Note: the PDK is modified. The flow below ran on ASAP7 with modified .lib files, in which the cells' delays, pin capacitances and power were randomly rescaled. The results are therefore not those of the original ASAP7. The other PDK files (.lef, .gds, wire RC) are unchanged.

$ cat config.mk
export PLATFORM = asap7
export DESIGN_NAME = hazard_fwd_ctrl_flat
export DESIGN_NICKNAME = d
export VERILOG_FILES = /design/src/rtl/hazard_fwd_ctrl_pkg.sv /design/src/rtl/hazard_fwd_ctrl_if.sv /design/src/rtl/hazard_fwd_ctrl_fwd_sel_unit.sv /design/src/rtl/hazard_fwd_ctrl.sv /design/src/flat_wrapper.sv
export SDC_FILE = /design/constraint.sdc
export NUM_CORES = 1
export LEC_CHECK = 0
export ABC_CLOCK_PERIOD_IN_PS = 480
export BC_NLDM_LIB_FILES = /design/modified/asap7sc7p5t_AO_RVT_FF_nldm_211120.lib /design/modified/asap7sc7p5t_INVBUF_RVT_FF_nldm_220122.lib /design/modified/asap7sc7p5t_OA_RVT_FF_nldm_211120.lib /design/modified/asap7sc7p5t_SIMPLE_RVT_FF_nldm_211120.lib /design/modified/asap7sc7p5t_SEQ_RVT_FF_nldm_220123.lib
export BUFFER_PORTS_ARGS = -buffer_cell BUFx3_ASAP7_75t_R
export CAP_MARGIN = 25
export CORE_MARGIN = 1.5
export CORE_UTILIZATION = 59
export CORNER = BC
export DETAILED_ROUTE_END_ITERATION = 6
export GPL_TIMING_DRIVEN = 0
export PLACE_DENSITY_LB_ADDON = 0.05
export SETUP_SLACK_MARGIN = 30.0
export SYNTH_ARGS = -nofsm -noshare
export SYNTH_HDL_FRONTEND = slang
export SYNTH_SLANG_ARGS = --single-unit
export TNS_END_PERCENT = 50
$ cat constraint.sdc
# times in ps, capacitances in fF
create_clock -name clk -period 480 [get_ports clk]
set_input_delay 96 -clock clk [delete_from_list [all_inputs] [get_ports clk]]
set_output_delay 96 -clock clk [all_outputs]
set_load 0.5 [all_outputs]
$ cat src/rtl/hazard_fwd_ctrl_pkg.sv
// hazard_fwd_ctrl_pkg: shared constants for the hazard/forwarding controller.
//   FWD_*      forwarding-mux select codes (6..15 unused)
//   SRC_*      result-source encoding carried through the shadow pipeline
//   TUSE_NONE  Tuse value meaning "operand not read"
//   TNEW_*     default Tnew for each result source
package hazard_fwd_ctrl_pkg;

    localparam int FWD_NONE  = 0;
    localparam int FWD_M_ALU = 1;
    localparam int FWD_M_PC  = 2;
    localparam int FWD_W_ALU = 3;
    localparam int FWD_W_DM  = 4;
    localparam int FWD_W_PC  = 5;

    localparam logic [1:0] SRC_ALU = 2'd0;
    localparam logic [1:0] SRC_DM  = 2'd1;
    localparam logic [1:0] SRC_PC  = 2'd2;

    localparam int TUSE_NONE = 3;

    localparam int TNEW_ALU = 1;
    localparam int TNEW_DM  = 2;
    localparam int TNEW_PC  = 1;

endpackage

$ cat src/rtl/hazard_fwd_ctrl_if.sv
// hazard_fwd_ctrl_if: bundle between the decode/datapath side and the
// hazard/forwarding controller.
//   master: drives D-stage decode (rs/rt, Tuse, dst, Tnew, src), reads
//           stall, the five forwarding selects and stall_cnt.
//   slave : the controller, mirror image of master.
interface hazard_fwd_ctrl_if #(
    parameter int RAW  = 5,
    parameter int TW   = 2,
    parameter int SELW = 4
);
    logic [RAW-1:0]  rs_D;
    logic [RAW-1:0]  rt_D;
    logic [TW-1:0]   tuse_rs_D;
    logic [TW-1:0]   tuse_rt_D;
    logic [RAW-1:0]  dst_D;
    logic [TW-1:0]   tnew_D;
    logic [1:0]      src_D;

    logic            stall;
    logic [SELW-1:0] sel_cmp1_D;
    logic [SELW-1:0] sel_cmp2_D;
    logic [SELW-1:0] sel_alua_E;
    logic [SELW-1:0] sel_alub_E;
    logic [SELW-1:0] sel_dm_M;
    logic [31:0]     stall_cnt;

    modport master (
        output rs_D, rt_D, tuse_rs_D, tuse_rt_D, dst_D, tnew_D, src_D,
        input  stall, sel_cmp1_D, sel_cmp2_D, sel_alua_E, sel_alub_E,
               sel_dm_M, stall_cnt
    );

    modport slave (
        input  rs_D, rt_D, tuse_rs_D, tuse_rt_D, dst_D, tnew_D, src_D,
        output stall, sel_cmp1_D, sel_cmp2_D, sel_alua_E, sel_alub_E,
               sel_dm_M, stall_cnt
    );
endinterface

$ cat src/rtl/hazard_fwd_ctrl_fwd_sel_unit.sv
// fwd_sel_unit: combinational forwarding select for one operand.
//   r          operand register number
//   dst_m/tnew_m/src_m  M-stage writer metadata
//   dst_w/src_w         W-stage writer metadata
//   en_m       allow M-stage forwarding (0 for the M-stage consumer itself)
//   sel        FWD_* select code
// M is younger than W, so a ready M result wins over W.
module fwd_sel_unit
    import hazard_fwd_ctrl_pkg::*;
#(
    parameter int RAW  = 5,
    parameter int TW   = 2,
    parameter int SELW = 4
) (
    input  logic [RAW-1:0]  r,
    input  logic [RAW-1:0]  dst_m,
    input  logic [TW-1:0]   tnew_m,
    input  logic [1:0]      src_m,
    input  logic [RAW-1:0]  dst_w,
    input  logic [1:0]      src_w,
    input  logic            en_m,
    output logic [SELW-1:0] sel
);
    logic m_hit;
    logic w_hit;

    assign m_hit = en_m && (dst_m != '0) && (dst_m == r) && (tnew_m == '0);
    assign w_hit = (dst_w != '0) && (dst_w == r);

    always_comb begin
        sel = SELW'(FWD_NONE);
        if (m_hit) begin
            // A DM result is never ready in M; only ALU and PC-link forward.
            if (src_m == SRC_ALU)     sel = SELW'(FWD_M_ALU);
            else if (src_m == SRC_PC) sel = SELW'(FWD_M_PC);
        end else if (w_hit) begin
            case (src_w)
                SRC_ALU: sel = SELW'(FWD_W_ALU);
                SRC_DM:  sel = SELW'(FWD_W_DM);
                SRC_PC:  sel = SELW'(FWD_W_PC);
                default: sel = SELW'(FWD_NONE);
            endcase
        end
    end
endmodule

$ cat src/rtl/hazard_fwd_ctrl.sv
// hazard_fwd_ctrl: stall and forwarding control for the 5-stage pipeline.
//   clk, reset  clock and synchronous active-high reset
//   bus (slave) D-stage decode in; stall, forwarding selects, stall_cnt out
// Keeps shadow E/M/W metadata ({rs, rt, dst, tnew, src}) and derives the
// D/E/M forwarding selects and the D stall from it.
// Optional: HAZ_STALL_CNT_EN adds a saturating stall-cycle counter;
// otherwise stall_cnt is tied to zero.
module hazard_fwd_ctrl
    import hazard_fwd_ctrl_pkg::*;
#(
    parameter int RAW  = 5,
    parameter int TW   = 2,
    parameter int SELW = 4
) (
    input  logic             clk,
    input  logic             reset,
    hazard_fwd_ctrl_if.slave bus
);
    localparam int NSEL = 5;

    typedef struct packed {
        logic [RAW-1:0] rs;
        logic [RAW-1:0] rt;
        logic [RAW-1:0] dst;
        logic [TW-1:0]  tnew;
        logic [1:0]     src;
    } stage_t;

    stage_t e_q, e_d;
    stage_t m_q, m_d;
    stage_t w_q, w_d;
    logic   stall;

    // Operand r causes a stall if a writer in E or M will not have its
    // result in a forwardable register by the time r is consumed.
    function automatic logic op_haz(input logic [RAW-1:0] r,
                                    input logic [TW-1:0]  tuse,
                                    input stage_t         e,
                                    input stage_t         m);
        logic e_hit;
        logic m_hit;
        e_hit = (e.dst != '0) && (e.dst == r) && (e.tnew > tuse);
        m_hit = (m.dst != '0) && (m.dst == r) && (m.tnew > tuse);
        return (tuse != TW'(TUSE_NONE)) && (e_hit || m_hit);
    endfunction

    always_comb begin
        stall = op_haz(bus.rs_D, bus.tuse_rs_D, e_q, m_q) ||
                op_haz(bus.rt_D, bus.tuse_rt_D, e_q, m_q);
    end

    always_comb begin
        e_d = '0;
        if (!stall) begin
            e_d.rs   = bus.rs_D;
            e_d.rt   = bus.rt_D;
            e_d.dst  = bus.dst_D;
            e_d.tnew = bus.tnew_D;
            e_d.src  = bus.src_D;
        end
        m_d      = e_q;
        m_d.tnew = (e_q.tnew == '0) ? '0 : e_q.tnew - 1'b1;
        w_d      = m_q;
        w_d.tnew = '0;
    end

    always_ff @(posedge clk) begin
        if (reset) begin
            e_q <= '0;
            m_q <= '0;
            w_q <= '0;
        end else begin
            e_q <= e_d;
            m_q <= m_d;
            w_q <= w_d;
        end
    end

    // Selector index: 0 cmp1_D, 1 cmp2_D, 2 alua_E, 3 alub_E, 4 dm_M.
    logic [NSEL-1:0][RAW-1:0]  op_r;
    logic [NSEL-1:0]           en_m;
    logic [NSEL-1:0][SELW-1:0] sel;

    assign op_r = {m_q.rt, e_q.rt, e_q.rs, bus.rt_D, bus.rs_D};
    // Store data in M can only take W; M cannot forward to itself.
    assign en_m = 5'b01111;

    for (genvar i = 0; i < NSEL; i++) begin : g_sel
        fwd_sel_unit #(
            .RAW  (RAW),
            .TW   (TW),
            .SELW (SELW)
        ) u_sel (
            .r      (op_r[i]),
            .dst_m  (m_q.dst),
            .tnew_m (m_q.tnew),
            .src_m  (m_q.src),
            .dst_w  (w_q.dst),
            .src_w  (w_q.src),
            .en_m   (en_m[i]),
            .sel    (sel[i])
        );
    end

    assign bus.stall      = stall;
    assign bus.sel_cmp1_D = sel[0];
    assign bus.sel_cmp2_D = sel[1];
    assign bus.sel_alua_E = sel[2];
    assign bus.sel_alub_E = sel[3];
    assign bus.sel_dm_M   = sel[4];

`ifdef HAZ_STALL_CNT_EN
    logic [31:0] stall_cnt_q, stall_cnt_d;

    always_comb begin
        stall_cnt_d = stall_cnt_q;
        if (stall && (stall_cnt_q != '1)) stall_cnt_d = stall_cnt_q + 32'd1;
    end

    always_ff @(posedge clk) begin
        if (reset) stall_cnt_q <= '0;
        else       stall_cnt_q <= stall_cnt_d;
    end

    assign bus.stall_cnt = stall_cnt_q;
`else
    assign bus.stall_cnt = '0;
`endif

    // Fields kept for a complete stage record but never consulted here.
    logic unused_fields;
    assign unused_fields = ^{m_q.rs, w_q.rs, w_q.rt, w_q.tnew};

endmodule
$ cat src/flat_wrapper.sv
// flat-port wrapper written by rule: the top's interface ports become plain ports
module hazard_fwd_ctrl_flat import hazard_fwd_ctrl_pkg::*;
#(
    parameter int RAW  = 5,
    parameter int TW   = 2,
    parameter int SELW = 4
)
  (clk, reset, bus_rs_D, bus_rt_D, bus_tuse_rs_D, bus_tuse_rt_D, bus_dst_D, bus_tnew_D, bus_src_D, bus_stall, bus_sel_cmp1_D, bus_sel_cmp2_D, bus_sel_alua_E, bus_sel_alub_E, bus_sel_dm_M, bus_stall_cnt);
  hazard_fwd_ctrl_if #(.RAW(RAW), .TW(TW), .SELW(SELW)) bus_i ();
  input  logic clk;
  input  logic reset;
  input wire logic [$bits(bus_i.rs_D)-1:0] bus_rs_D;
  input wire logic [$bits(bus_i.rt_D)-1:0] bus_rt_D;
  input wire logic [$bits(bus_i.tuse_rs_D)-1:0] bus_tuse_rs_D;
  input wire logic [$bits(bus_i.tuse_rt_D)-1:0] bus_tuse_rt_D;
  input wire logic [$bits(bus_i.dst_D)-1:0] bus_dst_D;
  input wire logic [$bits(bus_i.tnew_D)-1:0] bus_tnew_D;
  input wire logic [$bits(bus_i.src_D)-1:0] bus_src_D;
  output wire logic [$bits(bus_i.stall)-1:0] bus_stall;
  output wire logic [$bits(bus_i.sel_cmp1_D)-1:0] bus_sel_cmp1_D;
  output wire logic [$bits(bus_i.sel_cmp2_D)-1:0] bus_sel_cmp2_D;
  output wire logic [$bits(bus_i.sel_alua_E)-1:0] bus_sel_alua_E;
  output wire logic [$bits(bus_i.sel_alub_E)-1:0] bus_sel_alub_E;
  output wire logic [$bits(bus_i.sel_dm_M)-1:0] bus_sel_dm_M;
  output wire logic [$bits(bus_i.stall_cnt)-1:0] bus_stall_cnt;
  assign bus_i.rs_D = bus_rs_D;
  assign bus_i.rt_D = bus_rt_D;
  assign bus_i.tuse_rs_D = bus_tuse_rs_D;
  assign bus_i.tuse_rt_D = bus_tuse_rt_D;
  assign bus_i.dst_D = bus_dst_D;
  assign bus_i.tnew_D = bus_tnew_D;
  assign bus_i.src_D = bus_src_D;
  assign bus_stall = bus_i.stall;
  assign bus_sel_cmp1_D = bus_i.sel_cmp1_D;
  assign bus_sel_cmp2_D = bus_i.sel_cmp2_D;
  assign bus_sel_alua_E = bus_i.sel_alua_E;
  assign bus_sel_alub_E = bus_i.sel_alub_E;
  assign bus_sel_dm_M = bus_i.sel_dm_M;
  assign bus_stall_cnt = bus_i.stall_cnt;
  hazard_fwd_ctrl #(.RAW(RAW), .TW(TW), .SELW(SELW)) u_core (.clk(clk), .reset(reset), .bus(bus_i));
endmodule
$ cat asap7_excerpts/config.mk
# From asap7/config.mk (excerpt)
# The design's config.mk overrides what is set with ?=.
export DONT_USE_CELLS          = *x1p*_ASAP7* *xp*_ASAP7*
export DONT_USE_CELLS          += SDF* ICG*
export MIN_ROUTING_LAYER       ?= M2
export MIN_CLK_ROUTING_LAYER   ?= M4
export MAX_ROUTING_LAYER       ?= M7
$ cat asap7_excerpts/tech.lef
# From asap7/lef/asap7_tech_1x_201209.lef (excerpt)
LAYER M2
  TYPE ROUTING ;
  DIRECTION HORIZONTAL ;
  WIDTH 0.018 ;
  PITCH 0.045 0.036 ;
END M2
LAYER M3
  TYPE ROUTING ;
  DIRECTION VERTICAL ;
  PITCH 0.036 ;
  WIDTH 0.018 ;
END M3
LAYER M4
  TYPE ROUTING ;
  DIRECTION HORIZONTAL ;
  PITCH 0.048 ;
  WIDTH 0.024 ;
END M4
LAYER M5
  TYPE ROUTING ;
  DIRECTION VERTICAL ;
  PITCH 0.048 ;
  WIDTH 0.024 ;
END M5
LAYER M6
  TYPE ROUTING ;
  DIRECTION HORIZONTAL ;
  PITCH 0.064 ;
  WIDTH 0.032 ;
END M6
LAYER M7
  TYPE ROUTING ;
  DIRECTION VERTICAL ;
  PITCH 0.064 ;
  WIDTH 0.032 ;
  TYPE ROUTING ;
  DIRECTION VERTICAL ;
END M7
# From asap7/lef/asap7sc7p5t_28_R_1x_220121a.lef (excerpt)
SITE asap7sc7p5t
  CLASS CORE ;
  SIZE 0.054 BY 0.270 ;
END asap7sc7p5t
$ cat asap7_excerpts/setRC.tcl
# From asap7/setRC.tcl (excerpt)
# Resistance in kohm and capacitance in fF, per um of wire. Final timing uses extracted values instead.
set_layer_rc -layer M2 -resistance 4.62311E-02 -capacitance 1.84542E-01
set_layer_rc -layer M3 -resistance 3.63251E-02 -capacitance 1.53955E-01
set_layer_rc -layer M4 -resistance 2.03083E-02 -capacitance 1.89434E-01
set_layer_rc -layer M5 -resistance 1.93005E-02 -capacitance 1.71593E-01
set_layer_rc -layer M6 -resistance 1.18619E-02 -capacitance 1.76146E-01
set_layer_rc -layer M7 -resistance 1.25311E-02 -capacitance 1.47030E-01
set_wire_rc -signal -resistance 3.23151E-02 -capacitance 1.73323E-01
set_wire_rc -clock -resistance 5.13971E-02 -capacitance 1.44549E-01
$ cat asap7_excerpts/modified/cells.lib
/* modified .lib: these are not the original PDK's values */
/* Excerpt of the modified library that the flow read. It holds, for a selection of cell families,
   the type with the most total area after synthesis of run 1. Some cells of the worst setup path
   after layout of run 1 are included. Some of that path's arcs have their delay table, with only
   the index points near the path's slews and loads. Of an arc's conditions, only those that set its
   delay on the path are kept. The other tables are samples, cut to their first index points. Units
   and nominal conditions, the same in each file, are given once. Everything else is left out. */
/* /design/modified/asap7sc7p5t_AO_RVT_FF_nldm_211120.lib (modified) */
library (asap7sc7p5t_AO_RVT_FF_nldm_211120) {
  delay_model : table_lookup;
  capacitive_load_unit (1,ff);
  leakage_power_unit : "1pW";
  time_unit : "1ps";
  voltage_unit : "1V";
  input_threshold_pct_fall : 50;
  input_threshold_pct_rise : 50;
  nom_voltage : 0.77;
  output_threshold_pct_fall : 50;
  output_threshold_pct_rise : 50;
  slew_lower_threshold_pct_fall : 10;
  slew_lower_threshold_pct_rise : 10;
  slew_upper_threshold_pct_fall : 90;
  slew_upper_threshold_pct_rise : 90;
  lu_table_template (delay_template_7x7_x1) {
    variable_1 : input_net_transition;
    variable_2 : total_output_net_capacitance;
  }
  cell (AO31x2_ASAP7_75t_R) {
    area : 0.23328;
    leakage_power () {
      value : 62.3625;
    }
    pin (Y) {
      direction : output;
      function : "(A1 * A2 * A3) + (B)";
    }
    pin (A1) {
      direction : input;
      capacitance : 1.48393;
      rise_capacitance : 1.46429;
      fall_capacitance : 1.48393;
    }
    pin (A2) {
      direction : input;
      capacitance : 1.3892;
      rise_capacitance : 1.3892;
      fall_capacitance : 1.38724;
    }
    pin (A3) {
      direction : input;
      capacitance : 1.37712;
      rise_capacitance : 1.37712;
      fall_capacitance : 1.37524;
    }
    pin (B) {
      direction : input;
      capacitance : 1.19517;
      rise_capacitance : 1.19517;
      fall_capacitance : 1.19435;
    }
  }
  cell (AOI22x1_ASAP7_75t_R) {
    area : 0.1458;
    pin (Y) {
      direction : output;
      function : "(!A1 * !B1) + (!A1 * !B2) + (!A2 * !B1) + (!A2 * !B2)";
      timing () {
        related_pin : "B2";
        timing_sense : negative_unate;
        timing_type : combinational;
        when : "(!A1 * !A2 * B1)";
        cell_fall (delay_template_7x7_x1) {
          index_1 ("20, 40, 80");
          index_2 ("2.88, 5.76");
          values ( \
            "19.0196, 25.7747", \
            "24.2375, 32.4841", \
            "30.8328, 41.758" \
          );
        }
      }
    }
    pin (A1) {
      direction : input;
      capacitance : 1.43869;
      rise_capacitance : 1.43869;
      fall_capacitance : 1.4183;
    }
    pin (A2) {
      direction : input;
      capacitance : 1.60195;
      rise_capacitance : 1.60195;
      fall_capacitance : 1.60144;
    }
    pin (B1) {
      direction : input;
      capacitance : 1.32383;
      rise_capacitance : 1.32295;
      fall_capacitance : 1.32383;
    }
    pin (B2) {
      direction : input;
      capacitance : 1.49827;
      rise_capacitance : 1.48074;
      fall_capacitance : 1.49827;
    }
  }
}
/* /design/modified/asap7sc7p5t_INVBUF_RVT_FF_nldm_220122.lib (modified) */
library (asap7sc7p5t_INVBUF_RVT_FF_nldm_211120) {
  lu_table_template (delay_template_7x7_x1) {
    variable_1 : input_net_transition;
    variable_2 : total_output_net_capacitance;
  }
  power_lut_template (power_template_7x7_x1) {
    variable_1 : input_transition_time;
    variable_2 : total_output_net_capacitance;
  }
  cell (BUFx2_ASAP7_75t_R) {
    area : 0.0729;
    leakage_power () {
      value : 58.2757;
    }
    pin (Y) {
      direction : output;
      function : "A";
      internal_power () {
        related_pin : "A";
        rise_power (power_template_7x7_x1) {
          index_1 ("5, 10, 20");
          index_2 ("1.44, 2.88, 5.76");
          values ( \
            "0.349226, 0.365163, 0.382078", \
            "0.338773, 0.35265, 0.368753", \
            "0.329897, 0.339593, 0.348218" \
          );
        }
      }
    }
    pin (A) {
      direction : input;
      capacitance : 0.652057;
      rise_capacitance : 0.652057;
      fall_capacitance : 0.651678;
    }
  }
  cell (BUFx6f_ASAP7_75t_R) {
    area : 0.1458;
    pin (Y) {
      direction : output;
      function : "A";
      timing () {
        related_pin : "A";
        timing_sense : positive_unate;
        timing_type : combinational;
        cell_fall (delay_template_7x7_x1) {
          index_1 ("20, 40, 80");
          index_2 ("2.88, 5.76, 11.52, 23.04");
          values ( \
            "20.3863, 22.425, 25.7858, 31.7991", \
            "25.8598, 28.0116, 31.5282, 37.6712", \
            "33.5374, 35.8773, 39.6593, 46.0171" \
          );
        }
      }
    }
    pin (A) {
      direction : input;
      capacitance : 1.50647;
      rise_capacitance : 1.50647;
      fall_capacitance : 1.50247;
    }
  }
  cell (INVx1_ASAP7_75t_R) {
    area : 0.04374;
    leakage_power () {
      value : 20.5482;
    }
    pin (Y) {
      direction : output;
      function : "!A";
      timing () {
        related_pin : "A";
        timing_sense : negative_unate;
        timing_type : combinational;
        cell_rise (delay_template_7x7_x1) {
          index_1 ("5, 10, 20");
          index_2 ("0.72, 1.44");
          values ( \
            "6.17767, 8.52665", \
            "7.93568, 10.5269", \
            "10.4236, 13.8655" \
          );
        }
      }
    }
    pin (A) {
      direction : input;
      capacitance : 0.731576;
      rise_capacitance : 0.731535;
      fall_capacitance : 0.731576;
    }
  }
}
/* /design/modified/asap7sc7p5t_OA_RVT_FF_nldm_211120.lib (modified) */
library (asap7sc7p5t_OA_RVT_FF_nldm_211120) {
  lu_table_template (delay_template_7x7_x1) {
    variable_1 : input_net_transition;
    variable_2 : total_output_net_capacitance;
  }
  cell (OA211x2_ASAP7_75t_R) {
    area : 0.11664;
    leakage_power () {
      value : 68.1194;
    }
    pin (Y) {
      direction : output;
      function : "(A1 * B * C) + (A2 * B * C)";
    }
    pin (A1) {
      direction : input;
      capacitance : 0.633164;
      rise_capacitance : 0.627868;
      fall_capacitance : 0.633164;
    }
    pin (A2) {
      direction : input;
      capacitance : 0.66739;
      rise_capacitance : 0.666978;
      fall_capacitance : 0.66739;
    }
    pin (B) {
      direction : input;
      capacitance : 0.51131;
      rise_capacitance : 0.51131;
      fall_capacitance : 0.50344;
    }
    pin (C) {
      direction : input;
      capacitance : 0.523295;
      rise_capacitance : 0.523295;
      fall_capacitance : 0.513796;
    }
  }
  cell (OAI21x1_ASAP7_75t_R) {
    area : 0.11664;
    pin (Y) {
      direction : output;
      function : "(!A1 * !A2) + (!B)";
      timing () {
        related_pin : "B";
        timing_sense : negative_unate;
        timing_type : combinational;
        when : "(!A1 * A2)";
        cell_rise (delay_template_7x7_x1) {
          index_1 ("5, 10, 20");
          index_2 ("0.72, 1.44");
          values ( \
            "3.34132, 4.10267", \
            "4.27007, 5.23735", \
            "5.55682, 6.87248" \
          );
        }
      }
    }
    pin (A1) {
      direction : input;
      capacitance : 1.44988;
      rise_capacitance : 1.44988;
      fall_capacitance : 1.43316;
    }
    pin (A2) {
      direction : input;
      capacitance : 1.26234;
      rise_capacitance : 1.2608;
      fall_capacitance : 1.26234;
    }
    pin (B) {
      direction : input;
      capacitance : 1.6133;
      rise_capacitance : 1.61258;
      fall_capacitance : 1.6133;
    }
  }
}
/* /design/modified/asap7sc7p5t_SIMPLE_RVT_FF_nldm_211120.lib (modified) */
library (asap7sc7p5t_SIMPLE_RVT_FF_nldm_250407) {
  lu_table_template (delay_template_7x7) {
    variable_1 : input_net_transition;
    variable_2 : total_output_net_capacitance;
  }
  power_lut_template (power_template_7x7) {
    variable_1 : input_transition_time;
    variable_2 : total_output_net_capacitance;
  }
  cell (AND2x2_ASAP7_75t_R) {
    area : 0.08748;
    cell_leakage_power : 77.6811;
    leakage_power () {
      value : 77.6811;
    }
    pin (Y) {
      direction : output;
      function : "(A * B)";
    }
    pin (A) {
      direction : input;
      capacitance : 0.678632;
      rise_capacitance : 0.678632;
      fall_capacitance : 0.665083;
    }
    pin (B) {
      direction : input;
      capacitance : 0.692413;
      rise_capacitance : 0.691367;
      fall_capacitance : 0.692413;
    }
  }
  cell (AND5x2_ASAP7_75t_R) {
    area : 0.2916;
    pin (Y) {
      direction : output;
      function : "(A * B * C * D * E)";
      timing () {
        related_pin : "D";
        timing_sense : positive_unate;
        timing_type : combinational;
        cell_rise (delay_template_7x7) {
          index_1 ("10, 20");
          index_2 ("5.76, 11.52");
          values ( \
            "29.3764, 36.6333", \
            "30.6495, 37.9087" \
          );
        }
      }
    }
    pin (A) {
      direction : input;
      capacitance : 1.30396;
      rise_capacitance : 1.29994;
      fall_capacitance : 1.30396;
    }
    pin (B) {
      direction : input;
      capacitance : 1.24632;
      rise_capacitance : 1.24632;
      fall_capacitance : 1.20911;
    }
    pin (C) {
      direction : input;
      capacitance : 1.28447;
      rise_capacitance : 1.28447;
      fall_capacitance : 1.24693;
    }
    pin (D) {
      direction : input;
      capacitance : 1.24451;
      rise_capacitance : 1.24451;
      fall_capacitance : 1.2027;
    }
    pin (E) {
      direction : input;
      capacitance : 1.23044;
      rise_capacitance : 1.23044;
      fall_capacitance : 1.18859;
    }
  }
  cell (MAJx2_ASAP7_75t_R) {
    area : 0.13122;
    cell_leakage_power : 99.2873;
    leakage_power () {
      value : 99.2873;
    }
    pin (Y) {
      direction : output;
      function : "(A * B) + (A * C) + (B * C)";
      timing () {
        related_pin : "A";
        timing_sense : positive_unate;
        timing_type : combinational;
        cell_rise (delay_template_7x7) {
          index_1 ("5, 10");
          index_2 ("1.44, 2.88");
          values ( \
            "14.4014, 16.6295", \
            "15.653, 17.8777" \
          );
        }
      }
    }
    pin (A) {
      direction : input;
      capacitance : 0.646887;
      rise_capacitance : 0.646887;
      fall_capacitance : 0.646587;
    }
    pin (B) {
      direction : input;
      capacitance : 1.22569;
      rise_capacitance : 1.21486;
      fall_capacitance : 1.22569;
    }
    pin (C) {
      direction : input;
      capacitance : 1.05552;
      rise_capacitance : 1.05302;
      fall_capacitance : 1.05552;
    }
  }
  cell (NAND2x2_ASAP7_75t_R) {
    area : 0.1458;
    cell_leakage_power : 90.5491;
    leakage_power () {
      value : 90.5491;
    }
    pin (Y) {
      direction : output;
      function : "(!A) + (!B)";
      timing () {
        related_pin : "A";
        timing_sense : negative_unate;
        timing_type : combinational;
        cell_rise (delay_template_7x7) {
          index_1 ("5, 10");
          index_2 ("1.44, 2.88");
          values ( \
            "8.24139, 10.4003", \
            "10.003, 12.175" \
          );
        }
      }
    }
    pin (A) {
      direction : input;
      capacitance : 2.05711;
      rise_capacitance : 2.05711;
      fall_capacitance : 1.99547;
    }
    pin (B) {
      direction : input;
      capacitance : 2.17732;
      rise_capacitance : 2.17359;
      fall_capacitance : 2.17732;
    }
  }
  cell (NOR2x1_ASAP7_75t_R) {
    area : 0.08748;
    cell_leakage_power : 35.3221;
    leakage_power () {
      value : 35.3221;
    }
    pin (Y) {
      direction : output;
      function : "(!A * !B)";
      timing () {
        related_pin : "A";
        timing_sense : negative_unate;
        timing_type : combinational;
        cell_rise (delay_template_7x7) {
          index_1 ("5, 10, 20");
          index_2 ("0.72, 1.44");
          values ( \
            "9.54156, 12.1981", \
            "11.2554, 13.9967", \
            "13.4634, 16.7318" \
          );
        }
      }
    }
    pin (A) {
      direction : input;
      capacitance : 1.22017;
      rise_capacitance : 1.17908;
      fall_capacitance : 1.22017;
    }
    pin (B) {
      direction : input;
      capacitance : 1.23669;
      rise_capacitance : 1.23669;
      fall_capacitance : 1.2345;
    }
  }
  cell (OR5x1_ASAP7_75t_R) {
    area : 0.11664;
    cell_leakage_power : 29.0409;
    leakage_power () {
      value : 29.0409;
    }
    pin (Y) {
      direction : output;
      function : "(A) + (B) + (C) + (D) + (E)";
      timing () {
        related_pin : "A";
        timing_sense : positive_unate;
        timing_type : combinational;
        cell_rise (delay_template_7x7) {
          index_1 ("5, 10");
          index_2 ("0.72, 1.44");
          values ( \
            "10.0957, 11.8994", \
            "11.375, 13.1785" \
          );
        }
      }
    }
    pin (A) {
      direction : input;
      capacitance : 0.60138;
      rise_capacitance : 0.60138;
      fall_capacitance : 0.599362;
    }
    pin (B) {
      direction : input;
      capacitance : 0.553827;
      rise_capacitance : 0.541749;
      fall_capacitance : 0.553827;
    }
    pin (C) {
      direction : input;
      capacitance : 0.551702;
      rise_capacitance : 0.539039;
      fall_capacitance : 0.551702;
    }
    pin (D) {
      direction : input;
      capacitance : 0.552133;
      rise_capacitance : 0.538485;
      fall_capacitance : 0.552133;
    }
    pin (E) {
      direction : input;
      capacitance : 0.595348;
      rise_capacitance : 0.580831;
      fall_capacitance : 0.595348;
    }
  }
  cell (TIELOx1_ASAP7_75t_R) {
    area : 0.04374;
    cell_leakage_power : 0.81391;
    leakage_power () {
      value : 0.81391;
    }
    pin (L) {
      direction : output;
      function : "0";
    }
  }
  cell (XNOR2x2_ASAP7_75t_R) {
    area : 0.16038;
    cell_leakage_power : 114.23;
    leakage_power () {
      value : 114.23;
    }
    pin (Y) {
      direction : output;
      function : "(A * B) + (!A * !B)";
      internal_power () {
        related_pin : "B";
        rise_power (power_template_7x7) {
          index_1 ("5, 10, 20");
          index_2 ("1.44, 2.88, 5.76");
          values ( \
            "1.02501, 1.04118, 1.05491", \
            "1.01522, 1.03042, 1.04499", \
            "1.00928, 1.02479, 1.0395" \
          );
        }
      }
    }
    pin (A) {
      direction : input;
      capacitance : 1.02813;
      rise_capacitance : 1.02204;
      fall_capacitance : 1.02813;
    }
    pin (B) {
      direction : input;
      capacitance : 0.963623;
      rise_capacitance : 0.963623;
      fall_capacitance : 0.872306;
    }
  }
  cell (XOR2x1_ASAP7_75t_R) {
    area : 0.17496;
    pin (Y) {
      direction : output;
      function : "(A * !B) + (!A * B)";
      timing () {
        related_pin : "B";
        timing_sense : positive_unate;
        timing_type : combinational;
        when : "!A";
        cell_rise (delay_template_7x7) {
          index_1 ("20, 40");
          index_2 ("1.44, 2.88");
          values ( \
            "17.3951, 20.9085", \
            "20.0928, 23.5821" \
          );
        }
      }
    }
    pin (A) {
      direction : input;
      capacitance : 1.61543;
      rise_capacitance : 1.61543;
      fall_capacitance : 1.60331;
    }
    pin (B) {
      direction : input;
      capacitance : 1.61207;
      rise_capacitance : 1.61207;
      fall_capacitance : 1.55374;
    }
  }
}
/* /design/modified/asap7sc7p5t_SEQ_RVT_FF_nldm_220123.lib (modified) */
library (asap7sc7p5t_SEQ_RVT_FF_nldm_220123) {
  lu_table_template (delay_template_7x7) {
    variable_1 : input_net_transition;
    variable_2 : total_output_net_capacitance;
  }
  power_lut_template (passive_power_template_7x1) {
    variable_1 : input_transition_time;
  }
  cell (DFFHQNx1_ASAP7_75t_R) {
    area : 0.2916;
    leakage_power () {
      value : 108.503;
    }
    pin (QN) {
      direction : output;
      function : "IQN";
      timing () {
        related_pin : "CLK";
        timing_sense : non_unate;
        timing_type : rising_edge;
        cell_rise (delay_template_7x7) {
          index_1 ("5, 10, 20");
          index_2 ("0.72, 1.44");
          values ( \
            "27.0039, 29.669", \
            "28.2622, 30.8954", \
            "30.3134, 32.98" \
          );
        }
      }
    }
    pin (CLK) {
      direction : input;
      capacitance : 0.52201;
      rise_capacitance : 0.517449;
      fall_capacitance : 0.52201;
      internal_power () {
        when : "(!D * !QN)";
        fall_power (passive_power_template_7x1) {
          index_1 ("5, 10");
          values ( \
            "1.06571, 1.05711" \
          );
        }
      }
    }
    pin (D) {
      direction : input;
      capacitance : 0.62135;
      rise_capacitance : 0.62135;
      fall_capacitance : 0.619256;
    }
    ff (IQN,IQNN) {
      clocked_on : "CLK";
      next_state : "!D";
    }
  }
}
Results with the modified .lib:
# Word level (Yosys, flattened, before mapping)
# Cells that the tools add are included.
[totals]
regBits = 40
input_bits = 25
output_inout_bits = 53
elab_cells = 77
[classes]
addsub = 1
n_lt_le_gt_ge = 4
eq_ne = 16
muxes = 12
reduce_logical = 33
[op_table]
columns = ["cell", "count"]
rows = [
  ["5-bit equality test", 11],
  ["4-bit 2-to-1 mux", 9],
  ["1-bit logical AND", 21],
  ["5-bit nonzero test", 3],
  ["3-bit case mux with 3 select lines", 1],
  ["2-bit > comparator", 4],
  ["2-bit logical NOT", 4],
  ["2-bit equality test, second input constant", 2],
  ["2-bit != test, second input constant", 2],
  ["2-bit OR reduction", 2],
  ["1-bit logical OR", 3],
  ["3-bit 2-to-1 mux", 1],
  ["2-bit by 1-bit equality test with 1-bit output, second input constant", 1],
  ["2-bit 2-to-1 mux", 1],
  ["2-bit by 1-bit subtractor with 2-bit output, second input constant", 1],
]

# Logic depth before layout (Yosys ltp)
# Gate-level depths: netlist of run 1.
[depth]
depth_word = 7
mapped_depth = 5
mapped_depth_nobuf = 4

# Hierarchy
# From an unflattened synthesis of run 1, not the netlist that was laid out.
[unflattened]
cells_unflattened = 410
hier_area_um2 = 49.178
[modules_own_cells]
columns = ["module", "n_inst", "cells_per_inst", "area_per_inst_um2", "seq_area_each_um2"]
rows = [
  ["hazard_fwd_ctrl", 1, 220, 29.714, 11.664],
  ["fwd_sel_unit", 5, 38, 3.893, 0.000],
]

# Worst setup path after synthesis of run 1
# Ideal clock, no wire load.
[synth_timing]
path_kind = "input -> output"
start = "input port bus_rs_D[0]"
end = "output port bus_stall"
t_arrival_ps = 191.3
t_required_ps = 384.0
setup_slack_ps = 192.7
stages = 5
n_path_buf = 1
cell_sequence = "XNOR2x2 -> OR5x1 -> OA22x2 -> BUFx2 -> OAI21x1"
[synth_between]
elab_chain_len = 6
word_cells_on_any_way = 9
cone_classes = "2 x eq/ne; 7 x reduce/logical"
[synth_lines]
columns = ["item", "line_no", "source"]
rows = [
  ["start, declared", "flat_wrapper.sv:12", "input wire logic [$bits(bus_i.rs_D)-1:0] bus_rs_D;"],
  ["5-bit equality test (on tied branches)", "hazard_fwd_ctrl.sv:42, hazard_fwd_ctrl.sv:43", ""],
  ["1-bit logical AND (on tied branches) (2 in a row)", "hazard_fwd_ctrl.sv:42, hazard_fwd_ctrl.sv:43", ""],
  ["1-bit logical OR (*)", "hazard_fwd_ctrl.sv:44", "return (tuse != TW'(TUSE_NONE)) && (e_hit || m_hit);"],
  ["1-bit logical AND (*)", "hazard_fwd_ctrl.sv:44", ""],
  ["1-bit logical OR (*)", "hazard_fwd_ctrl.sv:48", "stall = op_haz(bus.rs_D, bus.tuse_rs_D, e_q, m_q) ||"],
  ["end, declared", "flat_wrapper.sv:19", "output wire logic [$bits(bus_i.stall)-1:0] bus_stall;"],
]
# Mark *: on every way between the ends. The rest lies on a longest branch, timed or not.

# Worst setup path in the final report of run 1
[layout_timing]
start = "input port bus_rt_D[1]"
end = "output port bus_stall"
[layout_between]
elab_chain_len = 6
word_cells_on_any_way = 9
cone_classes = "2 x eq/ne; 7 x reduce/logical"
[layout_lines]
columns = ["item", "line_no", "source"]
rows = [
  ["start, declared", "flat_wrapper.sv:13", "input wire logic [$bits(bus_i.rt_D)-1:0] bus_rt_D;"],
  ["5-bit equality test (on tied branches)", "hazard_fwd_ctrl.sv:42, hazard_fwd_ctrl.sv:43", ""],
  ["1-bit logical AND (on tied branches) (2 in a row)", "hazard_fwd_ctrl.sv:42, hazard_fwd_ctrl.sv:43", ""],
  ["1-bit logical OR (*)", "hazard_fwd_ctrl.sv:44", ""],
  ["1-bit logical AND (*)", "hazard_fwd_ctrl.sv:44", ""],
  ["1-bit logical OR (*)", "hazard_fwd_ctrl.sv:48", ""],
]
# Marked as above.

# Cells and area after synthesis of run 1, for the excerpt's cell types
[synth_cells_by_type]
columns = ["cell_type", "count", "total_area_um2"]
rows = [
  ["DFFHQNx1", 40, 11.664],
  ["XNOR2x2", 35, 5.613],
  ["BUFx2", 47, 3.426],
  ["OA211x2", 19, 2.216],
  ["AND2x2", 24, 2.100],
  ["AO31x2", 8, 1.866],
  ["NOR2x1", 19, 1.662],
  ["XOR2x1", 7, 1.225],
  ["AND5x2", 3, 0.875],
  ["NAND2x2", 4, 0.583],
  ["BUFx6f", 2, 0.292],
  ["OR5x1", 2, 0.233],
  ["INVx1", 4, 0.175],
  ["AOI22x1", 1, 0.146],
  ["MAJx2", 1, 0.131],
  ["OAI21x1", 1, 0.117],
  ["TIELOx1", 1, 0.044],
  ["types not in the excerpt (13)", 54, 6.648],
  ["all cells", 272, 39.016],
]

# Slew, load and delay along the final worst setup path of run 1
# With extracted wires. A load is pins plus wire; the timer also models wire resistance, so a delay can differ from the table's value at that load.
[layout_launch]
path_kind = "input -> output"
port_arrival_ps = 96.0
[layout_arcs]
columns = ["cell_type", "pins", "edge_in_out", "input_wire_delay_ps", "input_slew_ps", "fanout", "load_fF", "cell_delay_ps"]
rows = [
  ["BUFx3", "A to Y", "rise to rise", 0.1, 0.2, 4, 6.55, 18.4],
  ["XOR2x1", "B to Y", "rise to rise", 1.9, 21.9, 1, 1.51, 17.8],
  ["AND5x2", "D to Y", "rise to rise", 0.2, 19.5, 4, 5.60, 30.1],
  ["AOI22x1", "B2 to Y", "rise to fall", 0.6, 20.1, 2, 4.14, 21.7],
  ["BUFx6f", "A to Y", "fall to fall", 0.8, 32.6, 10, 7.81, 26.5],
  ["OAI21x1", "B to Y", "fall to rise", 1.7, 15.4, 1, 0.94, 5.3],
  ["BUFx3", "A to Y", "rise to rise", 0.1, 12.5, 1, 0.72, 16.1],
]
[layout_path_end]
t_arrival_ps = 237.2
t_required_ps = 384.0
setup_slack_ps = 146.8

Results with the modified .lib:
==> results of run 1 <==
synth_stat cells:
master     n  area [um^2]
BUFx2     47         3.43
DFFHQNx1  40         11.7
XNOR2x2   35         5.61
AND2x2    24         2.10
NOR2x1    19         1.66
OA211x2   19         2.22
AND3x1    14         1.22
XOR2x2    14         2.25
AND4x1     8        0.816
AO31x2     8         1.87
XOR2x1     7         1.22
INVx1      4        0.175
NAND2x2    4        0.583
OA22x2     4        0.583
AND5x1     3        0.350
AND5x2     3        0.875
AND4x2     2        0.233
AOI211x1   2        0.350
BUFx6f     2        0.292
NAND2x1    2        0.175
OR5x1      2        0.233
AO21x1     1       0.0875
AOI22x1    1        0.146
BUFx12f    1        0.262
MAJx2      1        0.131
NOR2x2     1        0.146
OAI21x1    1        0.117
OR2x2      1       0.0875
OR3x1      1       0.0875
TIELOx1    1       0.0437
metal layers:
layer / share of wire, % / vias up
M1: - / 1011
M2: 38 / 1294
M3: 48 / 160
M4: 9.8 / 38
M5: 4.6 / 0
M6: 0 / 0
M7: 0 / -
cell type report:
class	count	share of cell area [%]
Buffer	50	8.58
Tie cell	37	3.49
Timing Repair Buffer	40	7.55
Clock inverter	3	0.472
Clock buffer	5	0.786
Tap cell	58	3.65
Inverter	4	0.377
Sequential cell	40	25.2
Multi-Input combinational cell	177	49.9
kinds of logic (layout without fill, tap and decap cells):
logic type                 after synthesis  in the layout
DFF                                     40             40
buffers and inverters                   54            102
other                                    1             37
AOI/OAI and AO/OA                       36             36
and+or+nand+nor                         84             84
adders and majority gates                1              1
xor gates and xnor gates                56             56
cell usage in the layout, fill, tap and decap left out, drive strengths merged, types with 7 or more instances in the layout:
master	instances
AND2	24
AND3	14
AND4	10
AO31	8
BUF	95
DFFHQN	40
INV	7
NOR2	20
OA211	19
TIELO	37
XNOR2	35
XOR2	21
registers in the layout, indices dropped and copies added (netlist names):
register / count
u_core.m_q: 14
u_core.w_q: 7
u_core.e_q: 19
per-stage QoR:
| step | hold WS, ps | setup WS [ps] |
|---|---|---|
| CTS | 34.0 | 148 |
| global route | 34.8 | 139 |
| global placement | 31.7 | 150 |
| floorplan | 31.3 | 193 |
| detailed placement | 32.5 | 149 |
| finish | 33.5 | 147 |
power by group through the flow:
stage / Clock (mW) / Combinational (mW) / Sequential, mW
floorplan: 0 / 0.0694 / 0.203
global placement: 0 / 0.0883 / 0.204
detailed placement: 0 / 0.0890 / 0.204
CTS: 0.0730 / 0.0890 / 0.198
global route: 0.0769 / 0.0927 / 0.198
finish: 0.0726 / 0.0893 / 0.198
worst paths after layout:
kind,slack [ps],start,to,cells after the start
max,147,bus_rt_D[1],bus_stall,7
min,34,u_core.e_q[1],u_core.m_q[1],1
max reg2reg,298,u_core.m_q[6],u_core.e_q[0],5
min reg2reg,34,u_core.e_q[1],u_core.m_q[1],1
==> results.txt, run 1 <==
share of layout cells above drive strength 1 = 60.1%
Ports = 78
Seq/Total Area, Yosys = 29.9%
Detailed Route Iter0 Violations = 37
drt total wl = 745 um
Post-CTS Hold Buffers = 0
Slowest-stage cell, CP = AND5x2
Max-Cap Viols = 0
most used cell, CP = BUFx3
fraction of the mapped netlist area in compound gates = 13.8%
Final Hold Vio Count = 0
area of the core = 63.4 um^2
Worst Tran Pin Value = 62.6 ps
placed cell area = 45.8 um^2
Resize count post-CTS = 0
number of H-tree levels = 2
xor/xnor cell area share of the yosys netlist = 23.3%
post-synthesis cell count = 272
gr ovfl total = 0
vias in the first global route = 2367
post-synthesis cell area = 39.0 um^2
area of the multi-input gates = 23.2 um^2
vias = 2503
Mean Syn Cell Area = 0.143 um^2
WP data arrival = 237 ps
M4 routed WL = 73 um
worst path required time = 384 ps
Clk pwr share = 20.2%
gr busiest metal = M2
CP delay by family, top = buffers and inverters
WL/cell = 1.80 um
TritonCTS clock tree = built
first-pass iteration count of the detailed router = 4
crit path launch type = input pin
Port Buffers = 40
chip height = 11.1 um
Switching Share = 23.8%
design area = 46.4 um^2
Slew Limit Fails = 0
die area = 124 um^2
cell-internal power = 0.274 mW
HPWL Detailed = 622 um
max frequency = 3000 MHz
Clock Path Buffers = 2
Final Util = 73.1%
CTS buffer count = 5
post-CTS setup buffers = 0
clk sinks = 40
Static Leak = 22.6 nW
number of buffers and inverters on the critical path = 3
largest family of logic cells by synthesized area = XOR/XNOR gates
RePlAce Congestion = 0.499
fraction of the mapped netlist area in adder cells = 0.336%
CP endpoint kind = output port
register area = 11.7 um^2
CP peak stage delay = 30 ps
first-pass GRT wire length = 1.16 mm
Pwr Total = 0.360 mW
max_slew headroom = 80.4%
simple-gate portion of the synthesized area = 22.0%
yosys warns = 1
RSZ-0062 raised after global routing = no
M2 Usage GRT = 15.2%
Nets = 380
placed cells = 406
pin count of the biggest net entering global routing = 14
Fin Setup TNS = 0 ps
Die Width = 11.1 um
Psw = 0.0857 mW
routed wl M3 = 356 um
M4 global-route usage = 2.79%
power share of the combinational group = 24.8%
final setup vio count = 0
post-synth cell types = 30
crit path max fanout = 10
M3 Resource Use GR = 15.2%
outcome = finished clean
fin crit share = 69.4%
critical path type = in -> out
Final Skew = 4.53 ps
worst vdd ir = 1.85 mV
cell chain of the critical path = BUFx3 > XOR2x1 > AND5x2 > AOI22x1 > BUFx6f > OAI21x1 > BUFx3
row count = 29
DRC = 0
CTS Root Cell = BUFx2
DRT M2 WL = 280 um
Worst-path clk slew = 35 ps
PwrDens = 7760 nW/um^2
Starting Density = 61.5%
# diodes = 0
min-delay worst type = reg -> reg
sequential power share = 55.0%
post-route ant nets = 0
All-Layer GR Usage = 7.40%
post-layout min period = 333 ps
drt via density = 6.05
Area Growth Syn to Fin = 18.8%
Skew-Pair Late Insertion Delay = 52 ps
fillers = 377
Final Non-Filler Cells = 414
Synth Register Bits = 40
Note: power is estimated with default switching activity, not from simulation.
==> run 2, diff against run 1 <==
ABC_CLOCK_PERIOD_IN_PS = 273   (was 480)
CORE_UTILIZATION = 49   (was 59)
clock period = 273 ps   (was 480 ps; I/O delays follow)
Results with the modified .lib:
==> run 2 against run 1 <==
  * The run now ends with negative setup slack unresolved
  * Die area up 15%
  * Core utilization fell by 8.9 points
  * Global-route usage shrank 0.85 points
  * Register-to-register slack lost 240 ps
==> results.txt, run 2 (same netlist as run 1, synthesis figures left out) <==
RePlAce Congestion = 0.516 (+3.5%)
Worst Tran Pin Value = 62.3 ps (-0.323 ps)
Top Layer Used = M5
most common cell after layout, fill and taps aside = BUFx3
final setup vio count = 9 (+9)
critical hold path startpoint = bus_dst_D[0]
critical path type = reg -> out
first-pass GRT wire length = 1.17 mm (+0.34%)
Biggest register = u_core.e_q
CTS buffer count = 5 (unchanged)
design area = 49.4 um^2 (+6.6%)
WL/cell = 1.71 um (-4.9%)
number of H-tree levels = 2 (unchanged)
slack of the critical path = -5.24 ps (-152 ps)
cell chain of the critical path = BUFx3 > XOR2x1 > AND5x2 > AOI22x1 > BUFx6f > OAI21x1 > BUFx3
outcome = complete, but fails checks
Slew Limit Fails = 0 (unchanged)
fin crit share = 102%
Final Skew = 5.16 ps (+0.630 ps)
most used cell, CP = BUFx3
gr ovfl total = 0 (unchanged)
worst vdd ir = 3.89 mV (+110%)
post-route ant nets = 0 (unchanged)
vias = 2480 (-0.92%)
Pwr Total = 0.687 mW (+91%)
worst slack at placement = 25.0 ps (-124 ps)
pin count of the biggest net entering global routing = 14 (unchanged)
All-Layer GR Usage = 6.54% (-0.85 points)
area of the core = 77.0 um^2 (+21%)
Post-CTS Hold Buffers = 0 (unchanged)
routed wl M3 = 337 um (-5.3%)
min-delay worst type = in -> reg
Detailed Route Iter0 Violations = 33 (-11%)
crit path max fanout = 4 (-6)
Starting Density = 50.7% (-11 points)
first-pass iteration count of the detailed router = 2 (-2)
hold path depth = 3 (+2)
Area Growth Syn to Fin = 26.7%
chip height = 11.9 um (+7.1%)
share of layout cells above drive strength 1 = 65.4% (+5.3 points)
row count = 32 (+10%)
PwrDens = 13900 nW/um^2 (+79%)
HPWL Detailed = 606 um (-2.6%)
# diodes = 0 (unchanged)
vias in the first global route = 2420 (+2.2%)
die area = 142 um^2 (+15%)
Nets = 400 (+5.3%)
CTS Root Cell = BUFx2
Worst-path clk slew = 37 ps (+2 ps)
M4 routed WL = 75 um (+2.7%)
CP endpoint kind = output port
Clock Path Buffers = 2 (unchanged)
max_slew headroom = 80.5% (+0.10 points)
WP data arrival = 224 ps (-14 ps)
Top Registers = u_core.e_q x19, u_core.m_q x14, u_core.w_q x7
fillers = 449 (+19%)
drt via density = 5.64 (-6.8%)
post-layout min period = 278 ps
Slowest-stage cell, CP = DFFHQNx2
CP peak stage delay = 45 ps (+14 ps)
placed cell area = 46.0 um^2 (+0.38%)
TritonCTS clock tree = built
DRT M2 WL = 300 um (+7.1%)
drt total wl = 753 um (+1.1%)
Worst Setup EP = bus_stall
Skew-Pair Late Insertion Delay = 52 ps (about the same)
flop-to-flop setup slack = 61 ps (-237 ps)
Static Leak = 25.3 nW (+12%)
worst path required time = 218 ps (-166 ps)
Port Buffers = 40 (unchanged)
crit path launch type = flop
failing checks = negative setup slack
DRC = 0 (unchanged)
Max-Cap Viols = 0 (unchanged)
worst setup path start = u_core.m_q[5]
Final Hold Vio Count = 0 (unchanged)
max reg flops = 19 (unchanged)
R2R Path End = u_core.e_q[1]
clk sinks = 40 (unchanged)
Die Width = 11.9 um (+7.1%)
Reg2Reg Depth = 8 (+3)
Ports = 78 (unchanged)
R2R Path Start = u_core.m_q[5]
max frequency = 3590 MHz
most frequent cells in the layout = BUFx3, BUFx2, TIELOx1
RSZ-0062 raised after global routing = yes
## run 2: layout make-up
cell class	instances	area [um^2]	area share, %
Clock buffer	6	0.598	1.21
Tap cell	64	1.87	3.78
Tie cell	37	1.62	3.27
Inverter	4	0.175	0.354
Timing Repair Buffer	60	5.66	11.4
Sequential cell	40	11.8	23.9
Multi-Input combinational cell	177	23.6	47.7
Buffer	50	3.99	8.08
Clock inverter	2	0.160	0.324
## run 2: through the flow
step                      utilization [%]  hold WS (ps)  TNS [ps]  std cells
after floorplan                         -          31.3         0        308
after global placement               59.7          31.5         0        412
after detailed placement             59.7          31.8         0        412
after CTS                            63.8          29.8     -40.9        438
after global routing                 64.2          28.3      -127        440
final                                64.2          29.9     -30.6        440
## run 2: worst min-delay path by stage
stage | end
floorplan | u_core.m_q[0]
global placement | u_core.m_q[0]
CTS | u_core.e_q[7]
global route | u_core.e_q[4]
finish | u_core.e_q[4]
detailed placement | u_core.m_q[0]
## run 2: layer usage
layer | GRT usage [%] | vias to the layer above
M7 | 0 | -
M6 | 0 | 0
M5 | 1.90 | 0
M4 | 2.65 | 36
M3 | 12.6 | 131
M2 | 14.8 | 1265
M1 | - | 1048
## run 2: worst max-delay path: cells and delay by family (launching register included)
family	cells	cell delay (ps)
and+or+nand+nor	1	23
DFF	1	44
AOI/OAI and AO/OA	2	26
buffers and inverters	3	60
xor gates and xnor gates	1	17
## run 2: where the power goes
| group | internal [mW] | switching, mW |
|---|---|---|
| combinational | 0.115 | 0.0612 |
| clock | 0.0839 | 0.0804 |
| sequential | 0.334 | 0.0128 |
## run 2: timing repair
item	in CTS	in global routing
setup buffers	17	2
resized for setup	15	4
pin swaps	15	11
cloned	1	0
endpoints found under the setup margin	16	16
==> run 3, diff against run 2 <==
ABC_AREA = 1   (was unset)
PLACE_DENSITY_LB_ADDON = 0.08   (was 0.05)
Results with the modified .lib:
==> run 3 against run 2 <==
  * The run now ends clean
  * Hold slack lost 17 ps
  * Core utilization shrank 1.2 points
  * Critical path depth grew 1
  * Clock power shrank 5%
  * Synthesized area grew 0.23%
  * Routed wire length shrank 5.8%
  * Final cell count grew 3.4%
  * Die area grew 0.17%
  * Via count shrank 0.44%
==> results.txt, run 3 <==
# diodes = 0 (unchanged)
critical path type = reg -> out
Switching Share = 22.2% (-0.30 points)
R2R Path End = u_core.e_q[7]
flop-to-flop setup slack = 94 ps (+33 ps)
Synth top area share = 29.8% (-0.067 points)
vias = 2469 (-0.44%)
CP endpoint kind = output port
CTS buffer count = 5 (unchanged)
Fin Setup TNS = 0 ps (+30.6 ps)
post-synthesis cell count = 294 (+8.1%)
area of the core = 77.0 um^2 (unchanged)
FFs w/ async S/R, synth = 0% (unchanged)
PwrDens = 13700 nW/um^2 (-1.5%)
critical hold path startpoint = bus_dst_D[3]
placed cell area = 46.0 um^2 (+0.19%)
CTS Root Cell = BUFx2
vias in the first global route = 2356 (-2.6%)
post-route ant nets = 0 (unchanged)
worst slack at placement = 20.5 ps (-4.52 ps)
yosys warns = 1 (unchanged)
DRC = 0 (unchanged)
Clock Path Buffers = 2 (unchanged)
cell-internal power = 0.517 mW (-3.0%)
Seq/Total Area, Yosys = 29.8% (-0.067 points)
die area = 142 um^2 (+0.17%)
post-layout min period = 269 ps (-9.51 ps)
area of the multi-input gates = 22.5 um^2 (-4.4%)
most common cell after layout, fill and taps aside = BUFx3
Final Skew = 4.21 ps (-0.944 ps)
drt total wl = 709 um (-5.8%)
most frequent cells in the layout = BUFx3, BUFx2, TIELOx1
R2R Path Start = u_core.m_q[6]
TritonCTS clock tree = built
gr ovfl total = 0 (unchanged)
register area = 11.8 um^2 (unchanged)
first-pass iteration count of the detailed router = 3 (+1)
Clk pwr share = 23.5% (-0.4 points)
Mean Syn Cell Area = 0.133 um^2 (-7.3%)
Die Width = 11.9 um (about the same)
power share of the combinational group = 24.5% (-1.1 points)
Port Buffers = 40 (unchanged)
slack of the critical path = 4.27 ps (+9.51 ps)
Post-CTS Hold Buffers = 0 (unchanged)
design area = 48.5 um^2 (-1.9%)
post-synthesis cell area = 39.1 um^2 (+0.23%)
ranking of synthesized cells by area = DFFHQNx1, XOR2x2, XNOR2x2, BUFx2, NAND2x1
Final Util = 63.0% (-1.2 points)
RePlAce Congestion = 0.519 (+0.56%)
worst hold endpoint = u_core.e_q[7]
post-synth top area cell = DFFHQNx1
Skew-Pair Late Insertion Delay = 51 ps (about the same)
Synth Register Bits = 40 (unchanged)
sequential power share = 52.0% (+1.5 points)
number of H-tree levels = 2 (unchanged)
Detailed Route Iter0 Violations = 38 (+15%)
Psw = 0.147 mW (-4.6%)
Reg2Reg Depth = 8 (unchanged)
HPWL Detailed = 609 um (+0.49%)
Levels on crit path = 8 (+1)
Slew Limit Fails = 0 (unchanged)
RSZ-0062 raised after global routing = yes
CP peak stage delay = 35 ps (-9 ps)
max frequency = 3720 MHz (+3.5%)
pin count of the biggest net entering global routing = 13 (-1)
worst vdd ir = 3.86 mV (-0.65%)
number of buffers and inverters on the critical path = 2 (-1)
first-pass GRT wire length = 1.11 mm (-5.3%)
top cells by count, synth = BUFx2, DFFHQNx1, XOR2x2, NAND2x1, NOR2x1
Worst Tran Pin Value = 57.2 ps (-5.02 ps)
max reg flops = 19 (unchanged)
Slowest-stage cell, CP = DFFHQNx1
CP delay by family, top = simple AND/OR/NAND/NOR gates
share of layout cells above drive strength 1 = 56.5% (-8.9 points)
Final Hold Vio Count = 0 (unchanged)
cell chain of the critical path = BUFx6f > XOR2x2 > OAI21x1 > OR3x2 > NOR2x2 > NAND2x1 > OAI21x1 > BUFx3
Max-Cap Viols = 0 (unchanged)
Final Non-Filler Cells = 455 (+3.4%)
min-delay worst type = in -> reg
most used cell, CP = OAI21x1
All-Layer GR Usage = 6.20% (-0.34 points)
hold path depth = 2 (-1)
WP data arrival = 214 ps (-10 ps)
WL/cell = 1.56 um (-8.9%)
Nets = 416 (+4.0%)
Top Registers = u_core.e_q x19, u_core.m_q x14, u_core.w_q x7
drt via density = 5.43 (-3.7%)
max_slew headroom = 82.1% (+1.6 points)
chip height = 11.9 um (about the same)
row count = 32 (unchanged)
count leader, synth = BUFx2
placed cells = 434 (+5.3%)
Worst-path clk slew = 34 ps (-3 ps)
clk sinks = 40 (unchanged)
Synth Flop Type = DFFHQNx1
fin crit share = 98.4% (-3.5 points)
crit path max fanout = 6 (+2)
Static Leak = 26.0 nW (+2.6%)
worst path required time = 218 ps (about the same)
Starting Density = 50.8% (+0.11 points)
Ports = 78 (unchanged)
outcome = finished clean
final setup vio count = 0 (-9)
Area Growth Syn to Fin = 24.0%
Biggest register = u_core.e_q
post-synth cell types = 30 (unchanged)
crit path launch type = flop
fillers = 468 (+4.2%)
==> run 3: cell count changes after synthesis, moves of 5 or more <==
| cell | before | now |
|---|---|---|
| AND4x2 | 2 | 19 |
| XOR2x1 | 7 | 0 |
| OAI21x1 | 1 | 11 |
| AO31x2 | 8 | 0 |
| OAI22x1 | 0 | 5 |
| XNOR2x2 | 35 | 22 |
| INVx1 | 4 | 12 |
| AND2x2 | 24 | 11 |
| OA211x2 | 19 | 3 |
| XOR2x2 | 14 | 28 |
| NAND2x1 | 2 | 26 |
==> run 3: how the worst max path moves through the flow <==
stage	end	slack [ps]	startpoint
after detailed placement	bus_stall	20	bus_rs_D[4]
after floorplan	bus_stall	65	bus_rt_D[3]
after global routing	bus_sel_cmp2_D[0]	-6	u_core.m_q[7]
after CTS	bus_sel_cmp2_D[0]	0.5	u_core.m_q[7]
final	bus_sel_cmp2_D[0]	4	u_core.m_q[7]
after global placement	bus_stall	21	bus_rs_D[2]
==> run 3: timing repair <==
item	in CTS	in global routing
pin swaps	15	5
gates resized for setup	14	4
setup buffers	7	7
gates cloned	0	0
hold endpoints to repair	0	0
endpoints found under the setup margin	16	16
==> run 3: power by group through the flow <==
stage	Sequential, mW	Combinational [mW]	Clock [mW]
floorplan	0.355	0.118	0
global placement	0.357	0.152	0
detailed placement	0.357	0.153	0
CTS	0.346	0.157	0.157
global route	0.347	0.169	0.164
finish	0.346	0.163	0.156
==> run 3: layer usage <==
| metal | global-route usage (%) | up-vias | routed length [um] |
|---|---|---|---|
| M4 | 2.63 | 42 | 72 |
| M6 | 0 | 0 | 0 |
| M5 | 1.97 | 0 | 40 |
| M1 | - | 1085 | - |
| M3 | 13.0 | 123 | 336 |
| M7 | 0 | - | 0 |
| M2 | 12.4 | 1219 | 258 |
==> run 3: cell type report <==
class	count	area share, %
inverter	12	1.11
clock inverter	1	0.180
buffer	51	9.38
tap	64	3.85
timing repair buffer	54	10.1
multi-input combinational	190	46.5
sequential	40	24.3
clock buffer	6	1.23
tie	37	3.34
==> run 3: kinds of logic (layout without fill, tap and decap cells) <==
group | count (synthesis) | after routing | share of synthesized area, %
other cells | 1 | 37 | 0.112
buf+inv | 63 | 124 | 12.8
xor+xnor | 50 | 50 | 20.5
compound gates | 25 | 25 | 7.76
flops | 40 | 40 | 29.8
simple gates | 115 | 115 | 29.0
==> run 3: per-stage QoR <==
step / hold WS [ps] / power [mW]
finish: 13.2 / 0.664
global route: 9.58 / 0.680
CTS: 11.7 / 0.660
detailed placement: 31.7 / 0.510
global placement: 31.6 / 0.509
floorplan: 31.3 / 0.473
